**config.mk**
```make
export PLATFORM = ihp-sg13g2
export DESIGN_NAME = bp_update_scheduler_flat
export DESIGN_NICKNAME = d
export VERILOG_FILES = /design/src/rtl/bp_update_scheduler_if.sv /design/src/rtl/bp_update_scheduler.sv /design/src/flat_wrapper.sv
export SDC_FILE = /design/constraint.sdc
export NUM_CORES = 1
export LEC_CHECK = 0
export BUFFER_PORTS_ARGS = -buffer_cell sg13g2_buf_2
export CAP_MARGIN = 20
export CORE_MARGIN = 22
export CORE_UTILIZATION = 38
export CTS_BUF_LIST = sg13g2_buf_16
export DETAILED_ROUTE_END_ITERATION = 10
export PLACE_DENSITY = 0.64
export RECOVER_POWER = 50
export SLEW_MARGIN = 30
export SYNTH_ARGS = -nofsm -noshare
export SYNTH_HDL_FRONTEND = slang
export SYNTH_SLANG_ARGS = --single-unit
```
**constraint.sdc**
```tcl
create_clock -name clk -period 2.2 [get_ports clk]
set_clock_uncertainty 0.2 [all_clocks]
set_input_delay 0.11 -clock clk [delete_from_list [all_inputs] [get_ports clk]]
set_output_delay 0.11 -clock clk [all_outputs]
set_load 0.005 [all_outputs]
```
**src/rtl/bp_update_scheduler_if.sv**
```systemverilog
// Signal bundle between EX-stage branch resolution, the predictor table-update
// channel, the history-rollback pulse and the queue status of bp_update_scheduler.
interface bp_update_scheduler_if #(
  parameter int DEPTH = 4
);
  logic                     PL_stall;
  logic                     res_valid;
  logic [31:0]              res_pc;
  logic [2:0]               res_type;
  logic                     res_taken;
  logic                     res_mispredict;
  logic                     upd_valid;
  logic                     upd_ready;
  logic [31:0]              upd_pc;
  logic [2:0]               upd_type;
  logic                     upd_taken;
  logic                     rb_valid;
  logic [31:0]              rb_pc;
  logic [2:0]               rb_type;
  logic                     full;
  logic                     empty;
  logic [$clog2(DEPTH):0]   count;
  logic [7:0]               drop_cnt;
  logic                     busy;

  // master is the scheduler: it sinks resolutions and sources updates/rollbacks
  modport master (
    input  PL_stall, res_valid, res_pc, res_type, res_taken, res_mispredict, upd_ready,
    output upd_valid, upd_pc, upd_type, upd_taken, rb_valid, rb_pc, rb_type,
    output full, empty, count, drop_cnt, busy
  );

  modport slave (
    output PL_stall, res_valid, res_pc, res_type, res_taken, res_mispredict, upd_ready,
    input  upd_valid, upd_pc, upd_type, upd_taken, rb_valid, rb_pc, rb_type,
    input  full, empty, count, drop_cnt, busy
  );
endinterface

```
**src/rtl/bp_update_scheduler.sv**
```systemverilog
// Queues resolved B-type branches and replays them in order to the predictor
// table, inserting a rollback pulse and a quiet window after each misprediction.
module bp_update_scheduler #(
  parameter int DEPTH   = 4,
  parameter int RB_WAIT = 2
) (
  input  logic                  clk,
  input  logic                  rst_n,
  bp_update_scheduler_if.master bus
);
  localparam int AW = $clog2(DEPTH);
  localparam int CW = AW + 1;
  localparam logic [CW-1:0] C_DEPTH   = CW'(DEPTH);
  localparam logic [2:0]    C_RB_WAIT = 3'(RB_WAIT);

  typedef enum logic [1:0] {
    IDLE     = 2'd0,
    ISSUE    = 2'd1,
    ROLLBACK = 2'd2,
    HOLD     = 2'd3
  } state_t;

  function automatic logic f_type_legal(input logic [2:0] t);
    return (t <= 3'd5);
  endfunction

  state_t          r_state;
  logic [AW-1:0]   r_wr_ptr;
  logic [AW-1:0]   r_rd_ptr;
  logic [CW-1:0]   r_count;
  logic [7:0]      r_drop_cnt;
  logic [2:0]      r_hold_cnt;
  logic [DEPTH-1:0] r_q_vld;
  logic [31:0]     r_q_pc    [DEPTH];
  logic [2:0]      r_q_type  [DEPTH];
  logic            r_q_taken [DEPTH];
  logic            r_q_mis   [DEPTH];

  logic            r_upd_valid;
  logic [31:0]     r_upd_pc;
  logic [2:0]      r_upd_type;
  logic            r_upd_taken;
  logic            r_rb_valid;
  logic [31:0]     r_rb_pc;
  logic [2:0]      r_rb_type;

  logic            w_full;
  logic            w_empty;
  logic            w_res_ok;
  logic            w_deq;
  logic            w_enq;
  logic            w_drop;
  logic [AW-1:0]   w_rd_nxt;
  logic [CW-1:0]   w_cnt_nxt;
  logic [31:0]     w_head_pc;
  logic [2:0]      w_head_type;
  logic            w_head_taken;
  logic            w_head_mis;
  logic [31:0]     w_nxt_pc;
  logic [2:0]      w_nxt_type;
  logic            w_nxt_taken;

  assign w_full    = (r_count == C_DEPTH);
  assign w_empty   = (r_count == {CW{1'b0}});
  assign w_res_ok  = bus.res_valid && !bus.PL_stall && f_type_legal(bus.res_type);
  assign w_deq     = (r_state == ISSUE) && bus.upd_ready;
  assign w_enq     = w_res_ok && (!w_full || w_deq);
  assign w_drop    = w_res_ok && w_full && !w_deq;
  assign w_rd_nxt  = r_rd_ptr + AW'(1);
  assign w_cnt_nxt = r_count + CW'(w_enq) - CW'(w_deq);

  // Head-of-queue payload, zero for an unoccupied slot
  always_comb begin
    w_head_pc    = 32'd0;
    w_head_type  = 3'd0;
    w_head_taken = 1'b0;
    w_head_mis   = 1'b0;
    if (r_q_vld[r_rd_ptr]) begin
      w_head_pc    = r_q_pc[r_rd_ptr];
      w_head_type  = r_q_type[r_rd_ptr];
      w_head_taken = r_q_taken[r_rd_ptr];
      w_head_mis   = r_q_mis[r_rd_ptr];
    end else begin
      w_head_pc    = 32'd0;
      w_head_type  = 3'd0;
      w_head_taken = 1'b0;
      w_head_mis   = 1'b0;
    end
  end

  // Entry that becomes head after a dequeue; with a single entry left it can
  // only be the resolution arriving in the same cycle
  always_comb begin
    w_nxt_pc    = 32'd0;
    w_nxt_type  = 3'd0;
    w_nxt_taken = 1'b0;
    if (r_count > CW'(1)) begin
      w_nxt_pc    = r_q_pc[w_rd_nxt];
      w_nxt_type  = r_q_type[w_rd_nxt];
      w_nxt_taken = r_q_taken[w_rd_nxt];
    end else begin
      w_nxt_pc    = bus.res_pc;
      w_nxt_type  = bus.res_type;
      w_nxt_taken = bus.res_taken;
    end
  end

  // Queue pointers, occupancy, slot valid bits and the saturating drop counter
  always_ff @(posedge clk) begin
    if (!rst_n) begin
      r_wr_ptr   <= {AW{1'b0}};
      r_rd_ptr   <= {AW{1'b0}};
      r_count    <= {CW{1'b0}};
      r_drop_cnt <= 8'd0;
      r_q_vld    <= {DEPTH{1'b0}};
    end else begin
      if (w_deq) begin
        r_rd_ptr          <= w_rd_nxt;
        r_q_vld[r_rd_ptr] <= 1'b0;
      end
      if (w_enq) begin
        r_wr_ptr          <= r_wr_ptr + AW'(1);
        r_q_vld[r_wr_ptr] <= 1'b1;
      end
      r_count <= w_cnt_nxt;
      if (w_drop && (r_drop_cnt != 8'hFF)) begin
        r_drop_cnt <= r_drop_cnt + 8'd1;
      end
    end
  end

  // Queue payload storage; occupancy is tracked by r_q_vld so no reset is needed
  always_ff @(posedge clk) begin
    if (w_enq) begin
      r_q_pc[r_wr_ptr]    <= bus.res_pc;
      r_q_type[r_wr_ptr]  <= bus.res_type;
      r_q_taken[r_wr_ptr] <= bus.res_taken;
      r_q_mis[r_wr_ptr]   <= bus.res_mispredict;
    end
  end

  // Issue FSM with registered update and rollback outputs
  always_ff @(posedge clk) begin
    if (!rst_n) begin
      r_state     <= IDLE;
      r_hold_cnt  <= 3'd0;
      r_upd_valid <= 1'b0;
      r_upd_pc    <= 32'd0;
      r_upd_type  <= 3'd0;
      r_upd_taken <= 1'b0;
      r_rb_valid  <= 1'b0;
      r_rb_pc     <= 32'd0;
      r_rb_type   <= 3'd0;
    end else begin
      case (r_state)
        IDLE: begin
          if (!w_empty) begin
            r_state     <= ISSUE;
            r_upd_valid <= 1'b1;
            r_upd_pc    <= w_head_pc;
            r_upd_type  <= w_head_type;
            r_upd_taken <= w_head_taken;
          end else begin
            r_state <= IDLE;
          end
        end
        ISSUE: begin
          if (bus.upd_ready) begin
            if (w_head_mis) begin
              r_state     <= ROLLBACK;
              r_upd_valid <= 1'b0;
              r_upd_pc    <= 32'd0;
              r_upd_type  <= 3'd0;
              r_upd_taken <= 1'b0;
              r_rb_valid  <= 1'b1;
              r_rb_pc     <= r_upd_pc;
              r_rb_type   <= r_upd_type;
            end else if (w_cnt_nxt != {CW{1'b0}}) begin
              r_state     <= ISSUE;
              r_upd_pc    <= w_nxt_pc;
              r_upd_type  <= w_nxt_type;
              r_upd_taken <= w_nxt_taken;
            end else begin
              r_state     <= IDLE;
              r_upd_valid <= 1'b0;
              r_upd_pc    <= 32'd0;
              r_upd_type  <= 3'd0;
              r_upd_taken <= 1'b0;
            end
          end else begin
            r_state <= ISSUE;
          end
        end
        ROLLBACK: begin
          r_state    <= HOLD;
          r_hold_cnt <= C_RB_WAIT;
          r_rb_valid <= 1'b0;
          r_rb_pc    <= 32'd0;
          r_rb_type  <= 3'd0;
        end
        HOLD: begin
          if (r_hold_cnt <= 3'd1) begin
            r_hold_cnt <= 3'd0;
            if (!w_empty) begin
              r_state     <= ISSUE;
              r_upd_valid <= 1'b1;
              r_upd_pc    <= w_head_pc;
              r_upd_type  <= w_head_type;
              r_upd_taken <= w_head_taken;
            end else begin
              r_state <= IDLE;
            end
          end else begin
            r_hold_cnt <= r_hold_cnt - 3'd1;
          end
        end
        default: begin
          r_state     <= IDLE;
          r_hold_cnt  <= 3'd0;
          r_upd_valid <= 1'b0;
          r_upd_pc    <= 32'd0;
          r_upd_type  <= 3'd0;
          r_upd_taken <= 1'b0;
          r_rb_valid  <= 1'b0;
          r_rb_pc     <= 32'd0;
          r_rb_type   <= 3'd0;
        end
      endcase
    end
  end

  assign bus.upd_valid = r_upd_valid;
  assign bus.upd_pc    = r_upd_pc;
  assign bus.upd_type  = r_upd_type;
  assign bus.upd_taken = r_upd_taken;
  assign bus.rb_valid  = r_rb_valid;
  assign bus.rb_pc     = r_rb_pc;
  assign bus.rb_type   = r_rb_type;
  assign bus.full      = w_full;
  assign bus.empty     = w_empty;
  assign bus.count     = r_count;
  assign bus.drop_cnt  = r_drop_cnt;
  assign bus.busy      = (r_state != IDLE) || !w_empty;

endmodule

```
**src/flat_wrapper.sv**
```systemverilog
// flat-port wrapper written by rule: the top's interface ports become plain ports
module bp_update_scheduler_flat 
#(
  parameter int DEPTH   = 4,
  parameter int RB_WAIT = 2
)
  (clk, rst_n, bus_PL_stall, bus_res_valid, bus_res_pc, bus_res_type, bus_res_taken, bus_res_mispredict, bus_upd_ready, bus_upd_valid, bus_upd_pc, bus_upd_type, bus_upd_taken, bus_rb_valid, bus_rb_pc, bus_rb_type, bus_full, bus_empty, bus_count, bus_drop_cnt, bus_busy);
  bp_update_scheduler_if #(.DEPTH(DEPTH)) bus_i ();
  input  logic clk;
  input  logic rst_n;
  input wire logic [$bits(bus_i.PL_stall)-1:0] bus_PL_stall;
  input wire logic [$bits(bus_i.res_valid)-1:0] bus_res_valid;
  input wire logic [$bits(bus_i.res_pc)-1:0] bus_res_pc;
  input wire logic [$bits(bus_i.res_type)-1:0] bus_res_type;
  input wire logic [$bits(bus_i.res_taken)-1:0] bus_res_taken;
  input wire logic [$bits(bus_i.res_mispredict)-1:0] bus_res_mispredict;
  input wire logic [$bits(bus_i.upd_ready)-1:0] bus_upd_ready;
  output wire logic [$bits(bus_i.upd_valid)-1:0] bus_upd_valid;
  output wire logic [$bits(bus_i.upd_pc)-1:0] bus_upd_pc;
  output wire logic [$bits(bus_i.upd_type)-1:0] bus_upd_type;
  output wire logic [$bits(bus_i.upd_taken)-1:0] bus_upd_taken;
  output wire logic [$bits(bus_i.rb_valid)-1:0] bus_rb_valid;
  output wire logic [$bits(bus_i.rb_pc)-1:0] bus_rb_pc;
  output wire logic [$bits(bus_i.rb_type)-1:0] bus_rb_type;
  output wire logic [$bits(bus_i.full)-1:0] bus_full;
  output wire logic [$bits(bus_i.empty)-1:0] bus_empty;
  output wire logic [$bits(bus_i.count)-1:0] bus_count;
  output wire logic [$bits(bus_i.drop_cnt)-1:0] bus_drop_cnt;
  output wire logic [$bits(bus_i.busy)-1:0] bus_busy;
  assign bus_i.PL_stall = bus_PL_stall;
  assign bus_i.res_valid = bus_res_valid;
  assign bus_i.res_pc = bus_res_pc;
  assign bus_i.res_type = bus_res_type;
  assign bus_i.res_taken = bus_res_taken;
  assign bus_i.res_mispredict = bus_res_mispredict;
  assign bus_i.upd_ready = bus_upd_ready;
  assign bus_upd_valid = bus_i.upd_valid;
  assign bus_upd_pc = bus_i.upd_pc;
  assign bus_upd_type = bus_i.upd_type;
  assign bus_upd_taken = bus_i.upd_taken;
  assign bus_rb_valid = bus_i.rb_valid;
  assign bus_rb_pc = bus_i.rb_pc;
  assign bus_rb_type = bus_i.rb_type;
  assign bus_full = bus_i.full;
  assign bus_empty = bus_i.empty;
  assign bus_count = bus_i.count;
  assign bus_drop_cnt = bus_i.drop_cnt;
  assign bus_busy = bus_i.busy;
  bp_update_scheduler #(.DEPTH(DEPTH), .RB_WAIT(RB_WAIT)) u_core (.clk(clk), .rst_n(rst_n), .bus(bus_i));
endmodule
```
==> flow_summary_export.csv, run 1 <==
group,metric,value,unit
status,status,"completed",
synthesis,yosys_warnings,1,
drt,wl,45800,um
flow_run,max-cap-violations,0,
global_route,overflow,0,
timing,final.setup.tns,0,ns
setup_path,crit_buf_inv,4,
clock_network,clockBufferDepth,3,
drt,wire_per_inst,31.5,um
cells_and_area,drive_gt1_frac,0.0639,
drt,drt_iter0_drc,332,
synthesis,synth_commonest_cells,"dfrbpq_1, mux2_1, a21oi_1",
floorplan,taps,0,
placed_design,dpl.cell_count,1374,
clock_network,cts_root_buf,"buf_16",
floorplan,die_h,290,um
drt,dr.pass1.iters,4,
setup_path,critPathLaunchType,"input port",
synthesis,yosysSeqAreaShare,0.528,
floorplan,rows,64,
global_route,grt_pass1_vias,9313,
synthesis,synth_area_leaders,"dfrbpq_1, mux2_1, mux4_1",
timing,drv_fanout,0,
cells_and_area,nNetsFinal,1497,
pwr,powerDensity,550,nW/um^2
global_route,grt.total_usage,0.0709,
setup_path,cpMaxStageDelayCell,"dlygate4sd3_1",
cells_and_area,fill_cells,3398,
synthesis,ys_ff_latch,247,
timing,hold_viol,0,
timing,fin_crit,1.96,ns
timing,worst_pin_slew,0.477,ns
setup_path,reg2reg_to,"u_core.r_q_pc[2][13]$_DFFE_PP_",
global_route,antenna_found_initial,0,
setup_path,worst-path-stages,8,
drt,via_per_inst,5.95,
synthesis,syn_inst,981,
cells_and_area,multi_input_area,9300,sq um
clock_network,cts_max_level,3,
timing,setup_ws,0.239,ns
synthesis,synthFlopType,"dfrbpq_1",
drt,vias,8653,
setup_path,cp-end-kind,"flop",
setup_path,crit_path_end,"u_core.r_q_pc[0][3]$_DFFE_PP_",
clock_network,clkSinkCount,247,
synthesis,avgSynthCellArea,23.4,sq um
placed_design,numPortBuffers,128,
timing,rsz0062_at_grt,"false",
synthesis,yosys.area.top_type,"dfrbpq_1",
timing,final-max-slew-violation-count,0,
floorplan,die_w,290,um
cells_and_area,area_delta_synth_final,21.1,%
timing,fin_crit_sh,0.891,
setup_path,rrSetupSlack,0.27,ns
timing,hold_ws,0.0909,ns
timing,relSlewSlack,0.810,
setup_path,r2r_cells,7,
pwr,total_power,15.3,mW
cells_and_area,diodes,0,
setup_path,critPathArrivalTime,1.89,ns
placed_design,place.gp.congestion,0.512,
synthesis,synth_area,22900,sq um
cells_and_area,final_cells,1455,
timing,setup_viol,0,
placed_design,hpwlAfterDp,34300,um
pwr,leakagePower,2130,nW
setup_path,r2r_start,"u_core.r_state[0]$_SDFFE_PN0P_",
setup_path,critPathKind,"in -> reg",
floorplan,start_util,0.386,
clock_network,insertion_delay,0.26,ns
drt,ant_nets,0,
clock_network,cts_tree,"built",
timing,fmax,0.510,GHz
min_path,hp-start,"u_core.bus.rb_pc[3]$_SDFFE_PN0P_",
setup_path,critPathTopFamily,"buffers and inverters",
floorplan,pin_count,129,
clock_network,path_clk_slew,0.02,ns
clock_network,numCtsBuffers,40,
drt,route.detailed.drc,0,
setup_path,worst_path_most_repeated_cell,"buf_2",
global_route,grt_max_degree,9,
floorplan,die-area,83900,sq um
synthesis,yosysTopAreaCellShare,0.528,
setup_path,cp.required,2.13,ns
synthesis,yosysMostFrequentCell,"dfrbpq_1",
cells_and_area,regArea,12100,sq um
setup_path,crit_chain,"dlygate4sd3_1 -> buf_2 -> nand2_1 -> nand2_2 -> nor4_1 -> buf_1 -> buf_2 -> mux2_1",
setup_path,cpPeakStageDelay,0.37,ns
global_route,grt_first_pass_wirelength,69000,um
setup_path,worstPathMaxFanout,8,
synthesis,ys_types,35,
setup_path,crit_path_start,"bus_res_type[2]",
placed_design,dp_worst_setup_slack,0.331,ns
floorplan,core,59300,sq um
min_path,hp-class,"reg -> reg",
pwr,ir_drop,11000,uV
-- state kept, by name, summed over array words and instances, names as in the netlist, named ones only --
| signal | count |
|---|---|
| u_core.r_q_mis | 4 |
| u_core.r_hold_cnt | 3 |
| u_core.r_wr_ptr | 2 |
| u_core.bus.rb_type | 3 |
| u_core.bus.rb_valid | 1 |
| u_core.r_q_pc | 128 |
| u_core.bus.drop_cnt | 8 |
| u_core.bus.upd_valid | 1 |
| u_core.bus.count | 3 |
| u_core.r_q_type | 12 |
| u_core.bus.upd_type | 3 |
| u_core.r_q_taken | 4 |
| u_core.bus.upd_taken | 1 |
| u_core.r_state | 2 |
| u_core.r_rd_ptr | 2 |
| u_core.r_q_vld | 4 |
| u_core.bus.upd_pc | 32 |
| u_core.bus.rb_pc | 32 |
-- layout by cell type, fill, tap and decap left out, drive strengths merged, types with 2 or more instances in the layout --
cell type / synthesis / routed
nor4: 5 / 5
tiehi: 1 / 247
nand2: 51 / 51
and2: 5 / 5
a21o: 3 / 3
nor2b: 4 / 4
mux2: 186 / 186
a21oi: 88 / 88
dlygate4sd3: 0 / 39
dfrbpq: 247 / 247
nand3: 11 / 11
o21ai: 75 / 75
nand4: 36 / 36
nand2b: 2 / 2
inv: 44 / 45
buf: 91 / 279
xnor2: 7 / 7
a22oi: 4 / 4
and3: 3 / 3
mux4: 74 / 74
nor2: 27 / 27
or2: 2 / 2
xor2: 3 / 3
nor3: 7 / 7
nand3b: 3 / 3
-- how the worst min path moves through the flow --
stage                                        endpoint  slack [ns]  cells past startpoint
floorplan                 u_core.r_q_mis[0]$_DFFE_PP_        0.04                      1
global placement    u_core.r_hold_cnt[2]$_SDFFE_PN0P_        0.08                      2
detailed placement  u_core.r_hold_cnt[2]$_SDFFE_PN0P_        0.08                      2
CTS                    u_core.bus.count[0]$_SDFF_PN0_        0.07                      6
global route           u_core.bus.count[1]$_SDFF_PN0_        0.08                      6
finish               u_core.bus.rb_pc[3]$_SDFFE_PN0P_        0.09                      2
-- what timing repair did --
| action | in CTS | in global routing |
|---|---|---|
| hold buffers | 39 | 0 |
| hold endpoints to repair | 185 | 0 |
| setup buffers | 0 | 0 |
| resized for setup | 0 | 0 |
-- final cells by class --
cell class	count	share of cell area
sequential	247	0.436
multi-input combinational	598	0.335
timing repair buffer	277	0.0887
clock buffer	41	0.0670
tie	247	0.0646
inverter	44	0.00863
clock inverter	1	0.000196
-- stage by stage --
step           utilization  area [sq um]
6_report             0.468         27800
5_1_grt              0.468         27800
4_1_cts              0.472         28000
3_5_place_dp         0.429         25500
3_3_place_gp         0.429         25500
2_1_floorplan            -         24700
-- power breakdown --
| group | internal [mW] | total, mW | switching (mW) |
|---|---|---|---|
| Sequential | 7.40 | 7.91 | 0.502 |
| Combinational | 1.74 | 3.29 | 1.55 |
| Clock | 2.71 | 4.09 | 1.37 |
-- cells by family (layout without fill, tap and decap cells) --
| kind of cell | Yosys count | after routing | share of synthesized area |
|---|---|---|---|
| AOI/OAI and AO/OA | 171 | 171 | 0.0687 |
| xor gates and xnor gates | 10 | 10 | 0.00633 |
| buffers and inverters | 135 | 363 | 0.0642 |
| DFF | 247 | 247 | 0.528 |
| muxes | 260 | 260 | 0.270 |
| other | 1 | 247 | 0.000317 |
| and+or+nand+nor | 157 | 157 | 0.0623 |
-- tightest hold or removal path, delay by kind of cell (launching register included) --
kind	cells	cell delay, ns
flops	1	0.17
buf+inv	1	0.03
compound gates	1	0.05
-- routing by layer --
metal,share of wire,GRT usage,vias up,wire length (um)
Metal5,0,0,-,0
Metal4,0.011,0.000358,0,510
Metal3,0.47,0.119,88,21400
Metal2,0.52,0.170,4007,23800
Metal1,-,-,4558,-
No activity file was read; power rests on OpenSTA's default activity.
==> run 2, diff against run 1 <==
CTS_BUF_LIST = not set   (was sg13g2_buf_16)
==> run 2 against run 1 <==
Net effect:
- via count grew 0.47%
- critical path type unchanged
- power down 2.4%
- design area is 0.71% lower
- fmax up 0.89%
- combinational power is essentially flat
- sequential power hardly changed
- sequential cell count did not move
- register-to-register slack about the same
- largest cell class unchanged
- die area did not move
- critical endpoint is now u_core.r_q_pc[3][8]$_DFFE_PP_
- setup slack better by 0.017 ns
- sequential share of layout area grew 0.31 points
- largest power group unchanged
- clock power down 8.6%
==> flow_summary_export.csv, run 2 (same netlist as run 1, synthesis figures left out) <==
group,metric,value,unit
setup_path,worstPathMaxFanout,8,
global_route,overflow,0,
setup_path,reg2reg_to,"u_core.r_q_pc[3][8]$_DFFE_PP_",
drt,ant_nets,0,
cells_and_area,largest_register_ffs,128,
placed_design,place.gp.congestion,0.512,
setup_path,r2r_start,"u_core.r_state[0]$_SDFFE_PN0P_",
drt,wl,45600,um
timing,hold_ws,0.0590,ns
cells_and_area,regArea,12100,sq um
clock_network,cts_tree,"built",
floorplan,die-area,83900,sq um
clock_network,clkSinkCount,247,
cells_and_area,diodes,0,
drt,drt_iter0_drc,343,
status,status,"completed",
clock_network,cts_root_buf,"buf_8",
global_route,grt_max_degree,9,
setup_path,cp.required,2.18,ns
min_path,hp-start,"bus_PL_stall",
placed_design,place_area,25500,sq um
setup_path,cpPeakStageDelay,0.37,ns
placed_design,dpl.cell_count,1374,
timing,final.setup.tns,0,ns
floorplan,taps,0,
clock_network,path_clk_slew,0.03,ns
clock_network,insertion_delay,0.29,ns
drt,via_per_inst,5.98,
floorplan,core,59300,sq um
setup_path,critPathLaunchType,"input port",
global_route,grt_pass1_vias,9291,
drt,wirelength_metal2,23500,um
drt,wire_per_inst,31.4,um
setup_path,crit_chain,"dlygate4sd3_1 -> buf_2 -> nand2_1 -> nand2_2 -> nor2_1 -> nand3_1 -> buf_1 -> buf_1 -> mux2_1",
cells_and_area,final_core_util,0.465,
placed_design,hpwlAfterDp,34300,um
pwr,leakagePower,2140,nW
placed_design,numPortBuffers,128,
flow_run,max-cap-violations,0,
setup_path,cp-end-kind,"flop",
min_path,min_path_cells,6,
floorplan,pin_count,129,
cells_and_area,most-common-layout-cells,"dfrbpq_1, tiehi, buf_1",
timing,setup_viol,0,
drt,metal3_length,21500,um
setup_path,rrSetupSlack,0.27,ns
cells_and_area,drive_gt1_frac,0.0632,
drt,vias,8694,
global_route,grt_first_pass_wirelength,68700,um
cells_and_area,area_delta_synth_final,20.3,%
pwr,powerDensity,541,nW/um^2
cells_and_area,multi_input_area,9300,sq um
global_route,antenna_found_initial,0,
min_path,hp-class,"in -> reg",
floorplan,rows,64,
cells_and_area,nNetsFinal,1497,
timing,final-max-slew-violation-count,0,
timing,rsz0062_at_grt,"false",
setup_path,critPathKind,"in -> reg",
timing,fin_crit_sh,0.884,
clock_network,numCtsBuffers,40,
setup_path,worst_path_most_repeated_cell,"buf_1",
drt,route.detailed.drc,0,
timing,hold_viol,0,
min_path,timing.hold.worst_endpoint,"u_core.bus.count[1]$_SDFF_PN0_",
cells_and_area,top_register,"u_core.r_q_pc",
floorplan,start_util,0.386,
timing,fin_crit,1.94,ns
floorplan,die_h,290,um
floorplan,die_w,290,um
setup_path,r2r_cells,7,
clock_network,cts_max_level,3,
setup_path,crit_buf_inv,4,
global_route,grt.total_usage,0.0705,
clock_network,clockBufferDepth,3,
setup_path,critPathTopFamily,"buffers and inverters",
setup_path,cpMaxStageDelayCell,"dlygate4sd3_1",
pwr,ir_drop,11000,uV
cells_and_area,final_cells,1455,
timing,worst_pin_slew,0.471,ns
timing,drv_fanout,0,
cells_and_area,fill_cells,3415,
drt,wl_metal4,654,um
timing,relSlewSlack,0.812,
cells_and_area,final_cell_area,27600,sq um
timing,fmax,0.514,GHz
drt,dr.pass1.iters,5,
setup_path,critPathArrivalTime,1.92,ns
run 2: final cells by class:
type | instances | share of cell area
Tie cell | 247 | 0.0650
Clock inverter | 1 | 0.000197
Sequential cell | 247 | 0.439
Clock buffer | 41 | 0.0604
Timing Repair Buffer | 277 | 0.0893
Inverter | 44 | 0.00869
Multi-Input combinational cell | 598 | 0.337
run 2: layer usage:
layer,track usage,share of wire,vias up
Metal1,-,-,4564
Metal2,0.167,0.51,4021
Metal3,0.119,0.47,109
Metal4,0.000358,0.014,0
Metal5,0,0,-
run 2: worst max path at each step:
stage / startpoint / end / cells past startpoint
6_report: bus_res_type[2] / u_core.r_q_pc[3][8]$_DFFE_PP_ / 9
5_1_grt: u_core.r_state[0]$_SDFFE_PN0P_ / u_core.r_q_pc[3][8]$_DFFE_PP_ / 7
3_5_place_dp: u_core.r_rd_ptr[1]$_SDFFE_PN0P_ / u_core.bus.upd_pc[22]$_SDFFE_PN0P_ / 6
2_1_floorplan: u_core.r_state[1]$_SDFFE_PN0P_ / u_core.r_q_type[0][2]$_DFFE_PP_ / 8
3_3_place_gp: u_core.r_rd_ptr[1]$_SDFFE_PN0P_ / u_core.bus.upd_pc[27]$_SDFFE_PN0P_ / 6
4_1_cts: u_core.r_rd_ptr[1]$_SDFFE_PN0P_ / u_core.bus.upd_pc[22]$_SDFFE_PN0P_ / 6
run 2: through the flow:
stage	setup slack, ns	total power [mW]
floorplan	0.773	10.3
global placement	0.384	11.2
detailed placement	0.331	11.2
CTS	0.321	15.0
global route	0.106	15.5
finish	0.256	14.9
run 2: where the power goes:
| part | switching (mW) | internal [mW] |
|---|---|---|
| clock network | 1.33 | 2.41 |
| logic | 1.54 | 1.74 |
| registers | 0.498 | 7.40 |
| total | 3.36 | 11.6 |
run 2: timing repair:
action                                 4_1_cts  5_1_grt
setup endpoints to repair                    0        0
hold buffers                                39        0
gates resized for setup                      0        0
setup buffers                                0        0
endpoints found under the hold margin      190        0
run 2: worst min-delay path, cell delays in order:
cell and delay, ns:
buf_2 0.05, nor2b_1 0.10, nand2_2 0.07, a22oi_1 0.07
xor2_1 0.08, nor2_1 0.04
==> run 3, diff against run 2 <==
clock period = 2.45 ns   (was 2.2 ns; I/O delays follow)
==> run 3 against run 2 <==
Net effect:
- final cell count barely moved
- die area did not move
- clock power fell by 10%
- register-to-register slack got worse by 0.02 ns
- sequential power fell by 10%
- power fell by 10%
- critical path depth fell by 3
- design area rose by 0.12%
- setup slack got worse by 0.0073 ns
- utilization rose by 0.058 points
- first-iteration DRC count fell by 26%
- via count fell by 0.30%
- critical path type is now reg -> reg
- largest cell class unchanged
==> flow_summary_export.csv, run 3 (same netlist as run 1, synthesis figures left out) <==
group,metric,value,unit
setup_path,worstPathMaxFanout,8,
floorplan,core,59300,sq um
global_route,grt_first_pass_wirelength,70100,um
drt,wire_per_inst,31.8,um
cells_and_area,most-common-layout-cells,"dfrbpq_1, tiehi, mux2_1",
min_path,hp-class,"in -> reg",
cells_and_area,nNetsFinal,1498,
pwr,p_seq_frac,0.530,
placed_design,hpwlAfterDp,34200,um
floorplan,taps,0,
timing,drv_fanout,0,
pwr,p_switching,3.04,mW
drt,ant_nets,0,
timing,worst_pin_slew,0.604,ns
setup_path,crit_buf_inv,2,
cells_and_area,area_delta_synth_final,20.4,%
clock_network,cts_tree,"built",
cells_and_area,final_core_util,0.465,
timing,final.setup.tns,0,ns
pwr,intPower,10.4,mW
drt,wl_metal4,388,um
timing,hold_viol,0,
setup_path,crit_chain,"nor3_1 -> nand3b_1 -> buf_1 -> buf_2 -> nand4_1 -> a21oi_1",
clock_network,cts_hold_buf,38,
clock_network,cts_root_buf,"buf_8",
drt,route.detailed.drc,0,
status,status,"completed",
drt,vias,8668,
clock_network,postCtsSetupBuffers,0,
global_route,grt.total_usage,0.0721,
timing,setup_ws,0.249,ns
setup_path,cpMaxStageDelayCell,"nand3b_1",
setup_path,critPathArrivalTime,2.18,ns
timing,setup_viol,0,
clock_network,cts_resized,0,
setup_path,cpPeakStageDelay,0.64,ns
flow_run,max-cap-violations,0,
cells_and_area,final_cells,1456,
floorplan,die_h,290,um
timing,hold_ws,0.0497,ns
placed_design,numPortBuffers,128,
setup_path,cp-end-kind,"flop",
setup_path,critPathKind,"reg -> reg",
global_route,overflow,0,
placed_design,dp_worst_setup_slack,0.360,ns
timing,fin_crit_sh,0.898,
drt,wirelength_metal2,24200,um
timing,fin_crit,2.20,ns
drt,dr.pass1.iters,4,
clock_network,path_clk_slew,0.03,ns
global_route,grt_pass1_vias,9335,
floorplan,pin_count,129,
setup_path,critPathTopFamily,"simple AND/OR/NAND/NOR gates",
floorplan,die_w,290,um
drt,metal3_length,21700,um
floorplan,die-area,83900,sq um
global_route,antenna_found_initial,0,
cells_and_area,diodes,0,
clock_network,numCtsBuffers,40,
pwr,ir_drop,12500,uV
setup_path,critPathLaunchType,"flop",
setup_path,cp.required,2.43,ns
pwr,pwr-share-comb,0.220,
timing,final-max-slew-violation-count,0,
drt,via_per_inst,5.95,
placed_design,place.gp.congestion,0.513,
placed_design,place_area,25500,sq um
clock_network,clockBufferDepth,3,
cells_and_area,top_register,"u_core.r_q_pc",
cells_and_area,largest_register_ffs,128,
pwr,switching_share,0.227,
placed_design,dpl.cell_count,1376,
pwr,leakagePower,2150,nW
drt,wl,46300,um
pwr,clockPowerShare,0.250,
global_route,grt_max_degree,9,
timing,fmax,0.454,GHz
clock_network,clkSinkCount,247,
clock_network,insertion_delay,0.30,ns
clock_network,cts_max_level,3,
timing,rsz0062_at_grt,"false",
pwr,powerDensity,486,nW/um^2
pwr,total_power,13.4,mW
cells_and_area,drive_gt1_frac,0.0694,
floorplan,rows,64,
cells_and_area,final_cell_area,27600,sq um
floorplan,start_util,0.386,
drt,drt_iter0_drc,254,
timing,relSlewSlack,0.759,
==> run 3: metal layers <==
| metal | global-route usage | part of all wire |
|---|---|---|
| Metal2 | 0.171 | 0.52 |
| Metal5 | 0 | 0.00011 |
| Metal3 | 0.122 | 0.47 |
| Metal4 | 0.000767 | 0.0084 |
==> run 3: power groups by stage <==
stage | combinational [mW] | sequential, mW | clock [mW]
6_report | 2.94 | 7.11 | 3.35
5_1_grt | 3.21 | 7.20 | 3.55
4_1_cts | 3.00 | 7.12 | 3.40
3_5_place_dp | 2.93 | 7.16 | 0
3_3_place_gp | 2.91 | 7.14 | 0
2_1_floorplan | 2.28 | 6.96 | 0
==> run 3: final cells by class <==
type                    instances  area (sq um)
clock buffers                  41          1660
clock inverters                 1          5.44
fillers                      3384         31700
inverters                      44           240
multi-input cells             598          9320
flip-flops and latches        247         12100
tie cells                     247          1790
repair buffers                278          2480
==> run 3: final timing paths <==
kind,startpoint,cells after the start,end,slack [ns]
max,u_core.bus.count[1]$_SDFF_PN0_,6,u_core.bus.upd_pc[29]$_SDFFE_PN0P_,0.25
min,rst_n,5,u_core.bus.rb_pc[28]$_SDFFE_PN0P_,0.05
max reg2reg,u_core.bus.count[1]$_SDFF_PN0_,6,u_core.bus.upd_pc[29]$_SDFFE_PN0P_,0.25
min reg2reg,u_core.r_hold_cnt[2]$_SDFFE_PN0P_,2,u_core.r_hold_cnt[2]$_SDFFE_PN0P_,0.08
==> run 3: worst register-to-register path, delay by kind of cell, from the launching register on <==
kind	cells	stage delay, ns
buffers and inverters	2	0.51
AOI/OAI and AO/OA	1	0.07
and+or+nand+nor	3	1.09
DFF	1	0.23
